File: config.mk
export PLATFORM = asap7
export DESIGN_NAME = decrypt_message
export DESIGN_NICKNAME = d
export VERILOG_FILES = /design/src/rtl/rc4_pkg.sv /design/src/rtl/decrypt_message.sv
export SDC_FILE = /design/constraint.sdc
export NUM_CORES = 1
export LEC_CHECK = 0
export BUFFER_PORTS_ARGS = -buffer_cell BUFx2_ASAP7_75t_R
export CAP_MARGIN = 20
export CORE_MARGIN = 1
export CORE_UTILIZATION = 25
export CORNER = WC
export DETAILED_ROUTE_END_ITERATION = 12
export HOLD_SLACK_MARGIN = 5.0
export SLEW_MARGIN = 20
export SYNTH_ARGS = -nofsm -noshare
export SYNTH_HDL_FRONTEND = slang
export SYNTH_SLANG_ARGS = --single-unit
File: constraint.sdc
# times in ps, capacitances in fF
create_clock -name clk -period 870 [get_ports clk]
set_input_delay 87 -clock clk [delete_from_list [all_inputs] [get_ports clk]]
set_output_delay 87 -clock clk [all_outputs]
set_load 1 [all_outputs]
File: src/rtl/rc4_pkg.sv
// Shared widths, defaults and FSM encoding for the RC4 keystream decrypter.
package rc4_pkg;

    localparam int unsigned MSG_LEN_DEF = 32;
    localparam int unsigned DATA_W      = 8;
    localparam int unsigned ADDR_W      = 8;
    localparam int unsigned K_W         = 5;

    typedef enum logic [3:0] {
        IDLE,
        RD_SI,
        WT_SI,
        CAP_SI,
        RD_SJ,
        WT_SJ,
        CAP_SJ,
        WR_SI,
        WR_SJ,
        RD_F,
        WT_F,
        CAP_F,
        WR_DEC,
        DONE
    } state_t;

endpackage

File: src/rtl/decrypt_message.sv
// RC4 PRGA over a pre-scheduled S-RAM: swaps S[i]/S[j] and XORs the
// keystream byte with the ciphertext ROM into the plaintext RAM.
module decrypt_message
    import rc4_pkg::*;
#(
    parameter int unsigned MSG_LEN = MSG_LEN_DEF
) (
    input  logic              clk,
    input  logic              reset_n,
    input  logic              start,
    output logic              finished,
    output logic [ADDR_W-1:0] s_addr,
    output logic [DATA_W-1:0] s_wdata,
    output logic              s_wren,
    input  logic [DATA_W-1:0] s_rdata,
    output logic [K_W-1:0]    rom_addr,
    input  logic [DATA_W-1:0] rom_data,
    output logic [K_W-1:0]    dec_addr,
    output logic [DATA_W-1:0] dec_wdata,
    output logic              dec_wren
);

    localparam logic [K_W-1:0] K_LAST = K_W'(MSG_LEN - 1);

    state_t            r_state;
    state_t            w_next;
    logic [DATA_W-1:0] r_i;
    logic [DATA_W-1:0] r_j;
    logic [DATA_W-1:0] r_si;
    logic [DATA_W-1:0] r_sj;
    logic [DATA_W-1:0] r_f;
    logic [K_W-1:0]    r_k;
    logic [ADDR_W-1:0] w_f_addr;

    assign w_f_addr = r_si + r_sj;

    // State register.
    always_ff @(posedge clk or negedge reset_n) begin
        if (!reset_n) begin
            r_state <= IDLE;
        end else begin
            r_state <= w_next;
        end
    end

    // Datapath registers: indices, captured S bytes and byte counter.
    always_ff @(posedge clk or negedge reset_n) begin
        if (!reset_n) begin
            r_i  <= '0;
            r_j  <= '0;
            r_k  <= '0;
            r_si <= '0;
            r_sj <= '0;
            r_f  <= '0;
        end else begin
            case (r_state)
                IDLE: begin
                    if (start) begin
                        r_i <= 8'd1;
                        r_j <= '0;
                        r_k <= '0;
                    end
                end
                CAP_SI: begin
                    r_si <= s_rdata;
                    r_j  <= r_j + s_rdata;
                end
                CAP_SJ: r_sj <= s_rdata;
                CAP_F:  r_f  <= s_rdata;
                WR_DEC: begin
                    if (r_k != K_LAST) begin
                        r_k <= r_k + 1'b1;
                        r_i <= r_i + 1'b1;
                    end
                end
                default: ;
            endcase
        end
    end

    // Next-state and memory-port decode. Outputs are decoded from registered
    // state, so IDLE (the reset state) presents all-zero ports immediately.
    // Addresses are held through the CAP states so the read stays stable.
    always_comb begin
        w_next    = r_state;
        finished  = 1'b0;
        s_addr    = '0;
        s_wdata   = '0;
        s_wren    = 1'b0;
        rom_addr  = r_k;
        dec_addr  = '0;
        dec_wdata = '0;
        dec_wren  = 1'b0;
        case (r_state)
            IDLE: begin
                rom_addr = '0;
                if (start) w_next = RD_SI;
            end
            RD_SI:  begin s_addr = r_i; w_next = WT_SI;  end
            WT_SI:  begin s_addr = r_i; w_next = CAP_SI; end
            CAP_SI: begin s_addr = r_i; w_next = RD_SJ;  end
            RD_SJ:  begin s_addr = r_j; w_next = WT_SJ;  end
            WT_SJ:  begin s_addr = r_j; w_next = CAP_SJ; end
            CAP_SJ: begin s_addr = r_j; w_next = WR_SI;  end
            WR_SI: begin
                s_addr  = r_i;
                s_wdata = r_sj;
                s_wren  = 1'b1;
                w_next  = WR_SJ;
            end
            WR_SJ: begin
                s_addr  = r_j;
                s_wdata = r_si;
                s_wren  = 1'b1;
                w_next  = RD_F;
            end
            RD_F:  begin s_addr = w_f_addr; w_next = WT_F;  end
            WT_F:  begin s_addr = w_f_addr; w_next = CAP_F; end
            CAP_F: begin s_addr = w_f_addr; w_next = WR_DEC; end
            WR_DEC: begin
                dec_addr  = r_k;
                dec_wdata = r_f ^ rom_data;
                dec_wren  = 1'b1;
                w_next    = (r_k == K_LAST) ? DONE : RD_SI;
            end
            DONE: begin
                rom_addr = '0;
                finished = 1'b1;
                if (!start) w_next = IDLE;
            end
            default: w_next = IDLE;
        endcase
    end

endmodule

==> results.toml, run 1 <==
[synth]
synth_comb_area_leader = "compound AO/OA/AOI/OAI gates"
syn_area_um2 = 53.89
library_cell_occupying_the_most_area_in_the_post_synthesis_netlist = "DFFASRHQNx1_ASAP7_75t_R"
synth_warnings = 1
avgSynthCellArea_um2 = 0.1392
compound_gate_portion_of_the_synthesized_area_pct = 24.24
synth-seq-area-share_pct = 34.47
synth_xor_xnor_area_share_pct = 8.685
ys_seq_elements = 49
post_synth_and_or_nand_nor_area_fraction_pct = 21.94
syn-instance-count = 387
synthAdderAreaFrac_pct = 3.193
netlist-cell-type-count = 48
synth_top_area_share_pct = 34.47
synth.area.top_cells = "DFFASRHQNx1_ASAP7_75t_R (34%), AO21x1_ASAP7_75t_R (6.2%), XNOR2x2_ASAP7_75t_R (6.0%), NOR2x1_ASAP7_75t_R (4.9%), OA21x2_ASAP7_75t_R (4.2%)"

[critical_path]
required_time_of_the_critical_path_ps = 783
worst-r2r-cell-count = 6
setup.worst_path.end_class = "output port"
critical_path.startpoint_type = "register"
crit_type = "register to output port"
worst_ep_arrival_time_ps = 650
critical_path.max_fanout = 14

[clock_network]
postCtsResizedCells = 0
clkSinkCount = 49
clock_tree.root_cell = "BUFx4_ASAP7_75t_R"
clk_latency_ps = 86
tritoncts_clock_tree = "built"
cts.htree.levels = 2
cts_made_buffers = 5
cts_hold_buffers = 0
clk_pin_slew_worst_paths_ps = 44
ctsLongestPathBuffers = 2
postCtsSetupBuffers = 0

[timing]
finalCriticalPeriod_ps = 737.1
maxSlewViolCount = 0
finalHoldViolations = 0
worst_slew_pin_tran_ps = 224.2
rsz0062_at_grt = "false"
finalSetupTns_ps = 0
finalCritPeriodShare_pct = 84.73
max_freq_mhz = 1357
timing.slew.headroom_pct = 29.94
setup_viol_count_final = 0
fin_skew_ps = 6.365

[power]
power.switching_fraction_pct = 41.43
leak_pwr_nw = 629.6
power.sequential.fraction_pct = 31.9
overall_power_mw = 0.3693
power_per_cell_area_nw_per_um2 = 5980
power_switching_mw = 0.1530
maximum_resistive_drop_on_vdd_uv = 1308
comb_power_share_pct = 59.4
power.share.clock_pct = 8.7
intPower_mw = 0.2157

[status]
outcome = "finished, final reports clean"

[route]
m2_layer_wirelength_in_the_final_routing_um = 429
route.vias.total = 3908
drc = 0
drtPass1Iterations = 3
wl_m3_um = 643
dr.first_iter.drc_count = 59
route.final.wire_length_um = 1201
vias_per_cell = 6.726
routed-wl-m4_um = 81
route.detailed.wl_per_inst_um = 2.067
antenna_viol_nets_final = 0

[finish]
antennaDiodeCount = 0
mostFrequentLayoutCell = "BUFx2_ASAP7_75t_R"
flow.area_growth_from_synthesis_pct = 14.61
layout-drive-gt1-share_pct = 38.27
mostFrequentLayoutCells = "BUFx2_ASAP7_75t_R (57), DFFASRHQNx1_ASAP7_75t_R (49), TIEHIx1_ASAP7_75t_R (49), AO21x1_ASAP7_75t_R (38), NOR2x1_ASAP7_75t_R (30)"
ff_latch_area_um2 = 18.57
final_net_count = 493
multi_input_area_um2 = 31.29
fillerInstances = 994

[floorplan]
die_w_um = 16.68
start_util_pct = 25.26
die_footprint_um2 = 278.3
ios = 56
std_cell_rows = 54
core-area_um2 = 213.4
die_h_um = 16.68

[global_routing]
first_global_vias = 3615
grt_pass1_wl_um = 1857
global_route.overflow_total = 0
groute.usage.overall_pct = 5.187
grt_start_max_net_pins = 28

[worst_hold_path]
hp-class = "input pin to async pin"

[placement]
buffer_ports.inserted = 55
dp.final_hpwl_um = 947.3
gp_routability_congestion = 0.5431

[job]
drv_cap = 0
registers in the layout, indices dropped and copies added, names as in the netlist:
signal and flops:
r_f 8, r_sj 8, r_i 8, r_k 5, r_j 8, r_state 4
r_si 8
layer usage:
layer	global-route usage (%)	part of all wire, %	vias up
M4	1.689	6.7	48
M6	0	0	0
M2	10.33	36	2223
M7	0	0	-
M5	1.678	3.8	0
M1	-	-	1453
M3	11.43	54	184
stage by stage:
step                      setup WS [ps]  utilization, %  std cells  area [um2]  hold slack (ps)
after global placement            246.2           28.49        573       60.78            115.6
after floorplan                   347.0               -        435       55.99            58.75
after global routing              107.2           28.95        581       61.76            21.23
after CTS                         129.2           28.95        581       61.76            19.82
final                             132.9           28.95        581       61.76            19.33
after detailed placement          231.6           28.49        573       60.78            115.7
power by group through the flow:
stage          Sequential, mW  Clock (mW)  Combinational (mW)
2_1_floorplan           0.103           0               0.207
3_3_place_gp            0.118           0               0.217
3_5_place_dp            0.119           0               0.219
4_1_cts                 0.117      0.0330               0.220
5_1_grt                 0.120      0.0343               0.230
6_report                0.118      0.0323               0.219
critical path: stages (launching register included):
cell	delay (ps)
DFFASRHQNx1_ASAP7_75t_R	157
INVx1_ASAP7_75t_R	91
OR4x1_ASAP7_75t_R	119
AND2x2_ASAP7_75t_R	81
NOR2x1_ASAP7_75t_R	24
OR4x1_ASAP7_75t_R	58
BUFx2_ASAP7_75t_R	33
cell families (layout without fill, tap and decap cells):
family                     count (synthesis)  count (layout)
AOI/OAI and AO/OA                        113             113
xor gates and xnor gates                  29              29
adders and majority gates                 12              12
buffers and inverters                     59              97
DFF                                       49              49
other                                      1              49
and+or+nand+nor                          124             124
synthesized netlist by cell type, drive strengths merged:
| master | number |
|---|---|
| AND5 | 3 |
| AO211 | 1 |
| OA222 | 5 |
| OR3 | 10 |
| AOI21 | 3 |
| AO221 | 2 |
| NOR2 | 33 |
| XOR2 | 7 |
| OR4 | 7 |
| OA211 | 3 |
| NOR3 | 1 |
| AO222 | 2 |
| OAI22 | 10 |
| MAJ | 10 |
| DFFASRHQN | 49 |
| FA | 2 |
| OA31 | 1 |
| OAI21 | 13 |
| AOI211 | 2 |
| OA22 | 3 |
| AO21 | 40 |
| AO22 | 2 |
| XNOR2 | 22 |
| NAND2 | 21 |
| AND3 | 14 |
| AND4 | 6 |
| AOI221 | 1 |
| OA21 | 22 |
| AOI22 | 1 |
| BUF | 27 |
| OR2 | 8 |
| INV | 32 |
| OR5 | 1 |
| AO32 | 2 |
| AND2 | 20 |
| TIEHI | 1 |
cell type report:
cell class	count	share of cell area, %
clock buffer	7	1.393
multi-input combinational	278	50.66
tap	108	5.099
tie	49	3.470
timing repair buffer	57	6.728
inverter	32	2.384
sequential	49	30.08
clock inverter	1	0.1889
final timing paths:
path	from	end	slack, ps
worst min register to register	r_i[1]	r_i[1]	116
worst min-delay path	reset_n	r_i[2]	19
worst max-delay path	r_state[2]	s_addr[5]	133
max in group asynchronous	reset_n	r_j[4]	673
min in group clk	s_rdata[0]	r_f[0]	41
worst max register to register	r_state[1]	r_j[7]	269
Note: power is estimated with default switching activity, not from simulation.
==> run 2: changes to the inputs <==
==> constraint.sdc (replaced) <==
# times in ps, capacitances in fF
create_clock -name clk -period 650 [get_ports clk]
set_input_delay 65 -clock clk [delete_from_list [all_inputs] [get_ports clk]]
set_output_delay 65 -clock clk [all_outputs]
set_load 1 [all_outputs]
==> results.toml, run 2 (same netlist as run 1, synthesis figures left out) <==
[floorplan]
core-area_um2 = 213.4
die_footprint_um2 = 278.3
die_w_um = 16.68
die_h_um = 16.68
start_util_pct = 25.26
ios = 56
std_cell_rows = 54

[global_routing]
first_global_vias = 3638
global_route.overflow_total = 0
grt_start_max_net_pins = 33
groute.usage.overall_pct = 5.028
grt_pass1_wl_um = 1816

[route]
route.vias.total = 3944
drc = 0
antenna_viol_nets_final = 0
drtPass1Iterations = 4
route.final.wire_length_um = 1147
dr.first_iter.drc_count = 127
vias_per_cell = 6.673
route.detailed.wl_per_inst_um = 1.941

[finish]
final_area_um2 = 62.27
finish.utilization_pct = 29.19
layout-drive-gt1-share_pct = 39.75
antennaDiodeCount = 0
mostFrequentLayoutCell = "BUFx2_ASAP7_75t_R"
final_net_count = 503
mostFrequentLayoutCells = "BUFx2_ASAP7_75t_R (69), DFFASRHQNx1_ASAP7_75t_R (49), TIEHIx1_ASAP7_75t_R (49), AO21x1_ASAP7_75t_R (38), NOR2x1_ASAP7_75t_R (30)"
flow.area_growth_from_synthesis_pct = 15.56

[clock_network]
cts_made_buffers = 5
clk_pin_slew_worst_paths_ps = 41
tritoncts_clock_tree = "built"
cts.htree.levels = 2
ctsLongestPathBuffers = 2
cts_hold_buffers = 0
clock_tree.root_cell = "BUFx4_ASAP7_75t_R"
clk_latency_ps = 85
clkSinkCount = 49

[critical_path]
worst_setup_path_startpoint = "r_si[1]"
critical_path.startpoint_type = "register"
crit_type = "register to output port"
critPathCapture = "s_addr[6]"
required_time_of_the_critical_path_ps = 585
r2r_start = "r_state[3]"
setup.worst_path.end_class = "output port"
worst-r2r-cell-count = 6
r2r-end = "r_i[7]"
critical_path.max_fanout = 4
worst_ep_arrival_time_ps = 569
regToRegSetupSlack_ps = 143

[timing]
timing.slew.headroom_pct = 29.28
maxSlewViolCount = 0
setup_viol_count_final = 0
finalHoldViolations = 0
whs_ps = 16.20
worst_slew_pin_tran_ps = 226.3
finalCritPeriodShare_pct = 97.50
finalSetupTns_ps = 0
finalCriticalPeriod_ps = 633.7
fin_skew_ps = 6.079
rsz0062_at_grt = "false"
max_freq_mhz = 1578

[placement]
detailed_place.area_um2 = 61.08
dp.final_hpwl_um = 911.3
gp_routability_congestion = 0.5642
buffer_ports.inserted = 55

[job]
drv_cap = 0

[status]
outcome = "finished, final reports clean"

[power]
maximum_resistive_drop_on_vdd_uv = 2368
leak_pwr_nw = 634.8
power_per_cell_area_nw_per_um2 = 7907

[worst_hold_path]
hp-class = "input pin to async pin"
-- run 2: cell types whose count changed in the layout (fill, tap and decap cells not counted) --
cell / delta
INVx2_ASAP7_75t_R: +1
BUFx8_ASAP7_75t_R: -2
BUFx2_ASAP7_75t_R: +12
INVx4_ASAP7_75t_R: +1
INVx6_ASAP7_75t_R: -1
INVx1_ASAP7_75t_R: -1
-- run 2: cell type report --
cell class / instances / area [um2]
Tie cell: 49 / 2.143
Fill cell: 954 / 151.1
Clock inverter: 1 / 0.08748
Inverter: 32 / 1.487
Clock buffer: 7 / 0.6561
Sequential cell: 49 / 18.57
Tap cell: 108 / 3.149
Multi-Input combinational cell: 278 / 31.29
Timing Repair Buffer: 67 / 4.884
-- run 2: timing repair --
| action | in CTS | in global routing |
|---|---|---|
| gates resized for setup | 0 | 1 |
| setup buffers | 0 | 6 |
| setup endpoints to repair | 0 | 1 |
-- run 2: report_power, final --
| group | internal, mW | switching [mW] | total [mW] |
|---|---|---|---|
| combinational | 0.168 | 0.138 | 0.307 |
| sequential | 0.105 | 0.0441 | 0.149 |
| clock | 0.0139 | 0.0221 | 0.0360 |
| total | 0.287 | 0.205 | 0.492 |
-- run 2: critical path: stages (launching register included) --
cell and delay [ps]:
DFFASRHQNx1_ASAP7_75t_R 118, INVx1_ASAP7_75t_R 41, FAx1_ASAP7_75t_R 44, MAJx2_ASAP7_75t_R 53, MAJx2_ASAP7_75t_R 47, MAJx2_ASAP7_75t_R 45, MAJx2_ASAP7_75t_R 46, XNOR2x1_ASAP7_75t_R 31
AO21x1_ASAP7_75t_R 31, BUFx2_ASAP7_75t_R 30
-- run 2: worst min path at each step --
stage	start	cells after the start	to
floorplan	reset_n	0	r_f[0]
global placement	r_j[1]	2	r_j[1]
detailed placement	r_j[1]	2	r_j[1]
CTS	s_rdata[7]	2	r_si[7]
global route	s_rdata[7]	2	r_f[7]
finish	reset_n	1	r_i[2]
-- run 2: routing by layer --
| layer | up-vias | wire length [um] | track usage (%) | part of all wire (%) |
|---|---|---|---|---|
| M1 | 1474 | - | - | - |
| M2 | 2218 | 417 | 10.05 | 36 |
| M3 | 208 | 620 | 11.31 | 54 |
| M4 | 44 | 68 | 1.382 | 5.9 |
| M5 | 0 | 40 | 1.533 | 3.5 |
| M6 | 0 | 0 | 0 | 0 |
| M7 | - | 0 | 0 | 0 |
-- run 2: metrics by stage --
step	power (mW)	worst slack [ps]	cells
floorplan	0.4151	149.0	435
global route	0.5134	3.894	591
CTS	0.4896	4.516	585
global placement	0.4499	109.9	577
finish	0.4924	16.28	591
detailed placement	0.4534	103.8	577
==> run 3: changes to the inputs <==
--- a/config.mk
+++ b/config.mk
@@ -5,6 +5,7 @@
 export SDC_FILE = /design/constraint.sdc
 export NUM_CORES = 1
 export LEC_CHECK = 0
+export ABC_AREA = 1
 export BUFFER_PORTS_ARGS = -buffer_cell BUFx2_ASAP7_75t_R
 export CAP_MARGIN = 20
 export CORE_MARGIN = 1
==> constraint.sdc (replaced) <==
# times in ps, capacitances in fF
create_clock -name clk -period 600 [get_ports clk]
set_input_delay 60 -clock clk [delete_from_list [all_inputs] [get_ports clk]]
set_output_delay 60 -clock clk [all_outputs]
set_load 1 [all_outputs]
==> results.toml, run 3 <==
[status]
outcome = "finished, final reports clean"

[critical_path]
required_time_of_the_critical_path_ps = 540
regToRegSetupSlack_ps = 86
critPathCapture = "s_addr[2]"
cp_slowest_stage_delay_ps = 113
critPathTopFamily = "simple AND/OR/NAND/NOR gates"
cp_num_buf_inv = 2
critical_path.startpoint_type = "register"
worst_path_max_delay_cell = "DFFASRHQNx1_ASAP7_75t_R"
worst-path-stages = 7
worst_ep_arrival_time_ps = 512
critical_path.most_common_cell = "AO21x1_ASAP7_75t_R"
r2r-end = "r_i[7]"
critical_path.max_fanout = 5
worst-r2r-cell-count = 10
crit_type = "register to output port"
setup.worst_path.end_class = "output port"
worst_setup_path_startpoint = "r_state[1]"
r2r_start = "r_state[2]"
crit_path_cell_trace = "NAND2x2 -> AND3x1 -> INVx1 -> AO21x1 -> AO21x1 -> NAND2x1 -> BUFx2"

[finish]
final_net_count = 532
layout-drive-gt1-share_pct = 30.14
antennaDiodeCount = 0
flow.area_growth_from_synthesis_pct = 16.73
mostFrequentLayoutCell = "INVx1_ASAP7_75t_R"
layout.cells.non_filler = 617
mostFrequentLayoutCells = "INVx1_ASAP7_75t_R (65), BUFx2_ASAP7_75t_R (64), NOR2x1_ASAP7_75t_R (51), DFFASRHQNx1_ASAP7_75t_R (49), TIEHIx1_ASAP7_75t_R (49)"

[synth]
synth_flop_cell = "DFFASRHQNx1_ASAP7_75t_R"
synth-seq-area-share_pct = 35.23
syn_area_um2 = 52.72
ys_seq_elements = 49
netlist-cell-type-count = 29
syn-instance-count = 418
synth.area.top_cells = "DFFASRHQNx1_ASAP7_75t_R (35%), NOR2x1_ASAP7_75t_R (8.8%), AO21x1_ASAP7_75t_R (7.0%), INVx1_ASAP7_75t_R (5.4%), AND2x2_ASAP7_75t_R (5.0%)"
async_reset_ff_share_pct = 100.0
synth_top_area_share_pct = 35.23
avgSynthCellArea_um2 = 0.1261
yosysMostFrequentCell = "INVx1_ASAP7_75t_R"
synth_warnings = 1
most_numerous_cell_types_in_the_synthesized_netlist = "INVx1_ASAP7_75t_R (65), NOR2x1_ASAP7_75t_R (53), DFFASRHQNx1_ASAP7_75t_R (49), AO21x1_ASAP7_75t_R (42), AND2x2_ASAP7_75t_R (30)"
library_cell_occupying_the_most_area_in_the_post_synthesis_netlist = "DFFASRHQNx1_ASAP7_75t_R"

[route]
route.vias.total = 3839
drtPass1Iterations = 3
route.final.wire_length_um = 1171
drc = 0
dr.first_iter.drc_count = 118
route.detailed.wl_per_inst_um = 1.898
vias_per_cell = 6.222
antenna_viol_nets_final = 0

[floorplan]
std_cell_rows = 53
ios = 56
core-area_um2 = 207.1
die_h_um = 16.52
start_util_pct = 25.46
die_w_um = 16.52
die_footprint_um2 = 272.9

[timing]
fin_skew_ps = 5.314
maxSlewViolCount = 0
whs_ps = 10.09
max_freq_mhz = 1747
worst_slew_pin_tran_ps = 227.7
timing.slew.headroom_pct = 28.85
finalCriticalPeriod_ps = 572.5
finalCritPeriodShare_pct = 95.41
finalSetupTns_ps = 0
setup_viol_count_final = 0
finalHoldViolations = 0
rsz0062_at_grt = "false"

[power]
overall_power_mw = 0.4659
leak_pwr_nw = 625.0
power_per_cell_area_nw_per_um2 = 7570
power_switching_mw = 0.2091
intPower_mw = 0.2561
power.sequential.fraction_pct = 30.4
power.share.clock_pct = 8.3
maximum_resistive_drop_on_vdd_uv = 1629
power.switching_fraction_pct = 44.88
comb_power_share_pct = 61.3

[clock_network]
clk_latency_ps = 86
cts.htree.levels = 2
clk_pin_slew_worst_paths_ps = 42
clock_tree.root_cell = "BUFx4_ASAP7_75t_R"
tritoncts_clock_tree = "built"
clkSinkCount = 49
ctsLongestPathBuffers = 2
cts_made_buffers = 5

[placement]
dp.final_hpwl_um = 949.7
placed_cells = 600
buffer_ports.inserted = 55
gp_routability_congestion = 0.5929

[worst_hold_path]
hp-class = "input pin to register"
worst_hold_start = "s_rdata[0]"

[global_routing]
global_route.overflow_total = 0
groute.usage.overall_pct = 5.445
grt_start_max_net_pins = 33
first_global_vias = 3714
grt_pass1_wl_um = 1857

[job]
drv_cap = 0
==> run 3: cell types whose count changed after synthesis, moves of 8 or more <==
cell and delta:
INVx1_ASAP7_75t_R +37, NOR2x1_ASAP7_75t_R +23, OA21x2_ASAP7_75t_R -18, AO32x1_ASAP7_75t_R +13
AND2x2_ASAP7_75t_R +10, BUFx2_ASAP7_75t_R +10, AOI22x1_ASAP7_75t_R +8, OAI21x1_ASAP7_75t_R +8
==> run 3: cell families after synthesis <==
logic type	synth area share, %
AOI/OAI and AO/OA	22.29
xor gates and xnor gates	8.518
adders and majority gates	1.521
buffers and inverters	10.12
DFF	35.23
other	0.08296
and+or+nand+nor	22.23
==> run 3: worst min-delay path by stage <==
stage                   to  slack [ps]  cells after the start
floorplan           r_f[0]          32                      0
global placement    r_i[6]          84                      1
detailed placement  r_i[6]          87                      1
CTS                 r_f[0]           6                      1
global route        r_f[0]           5                      2
finish              r_f[0]          10                      2
==> run 3: metal layers <==
metal | track usage, % | wire [um] | vias up
M1 | - | - | 1463
M2 | 11.72 | 440 | 2113
M3 | 11.22 | 590 | 213
M4 | 1.905 | 94 | 48
M5 | 1.641 | 45 | 2
M6 | 0 | 0 | 0
M7 | 0 | 0 | -
==> run 3: layout make-up <==
| type | instances | area, um2 |
|---|---|---|
| repair buffers | 67 | 4.986 |
| well taps | 106 | 3.091 |
| multi-input cells | 269 | 28.90 |
| clock inverters | 2 | 0.1895 |
| inverters | 70 | 3.149 |
| fillers | 953 | 145.6 |
| flip-flops and latches | 49 | 18.57 |
| tie cells | 49 | 2.143 |
| clock buffers | 5 | 0.5103 |
==> run 3: power by group through the flow <==
stage | clock, mW | combinational [mW] | sequential (mW)
4_1_cts | 0.0399 | 0.281 | 0.144
6_report | 0.0385 | 0.286 | 0.142
5_1_grt | 0.0423 | 0.302 | 0.145
3_5_place_dp | 0 | 0.273 | 0.147
3_3_place_gp | 0 | 0.271 | 0.147
2_1_floorplan | 0 | 0.247 | 0.139
==> run 3: repair_timing <==
item	CTS	global route
gates resized for setup	2	1
endpoints found under the hold margin	0	6
endpoints found under the setup margin	2	1
hold buffers	0	3
setup buffers	5	2
==> run 3: per-stage QoR <==
| stage | utilization (%) | setup WS, ps | instance area [um2] |
|---|---|---|---|
| 2_1_floorplan | - | 160.7 | 54.82 |
| 3_3_place_gp | 28.91 | 98.29 | 59.88 |
| 3_5_place_dp | 28.91 | 91.78 | 59.88 |
| 4_1_cts | 29.49 | 10.57 | 61.08 |
| 5_1_grt | 29.72 | 3.811 | 61.54 |
| 6_report | 29.72 | 27.52 | 61.54 |
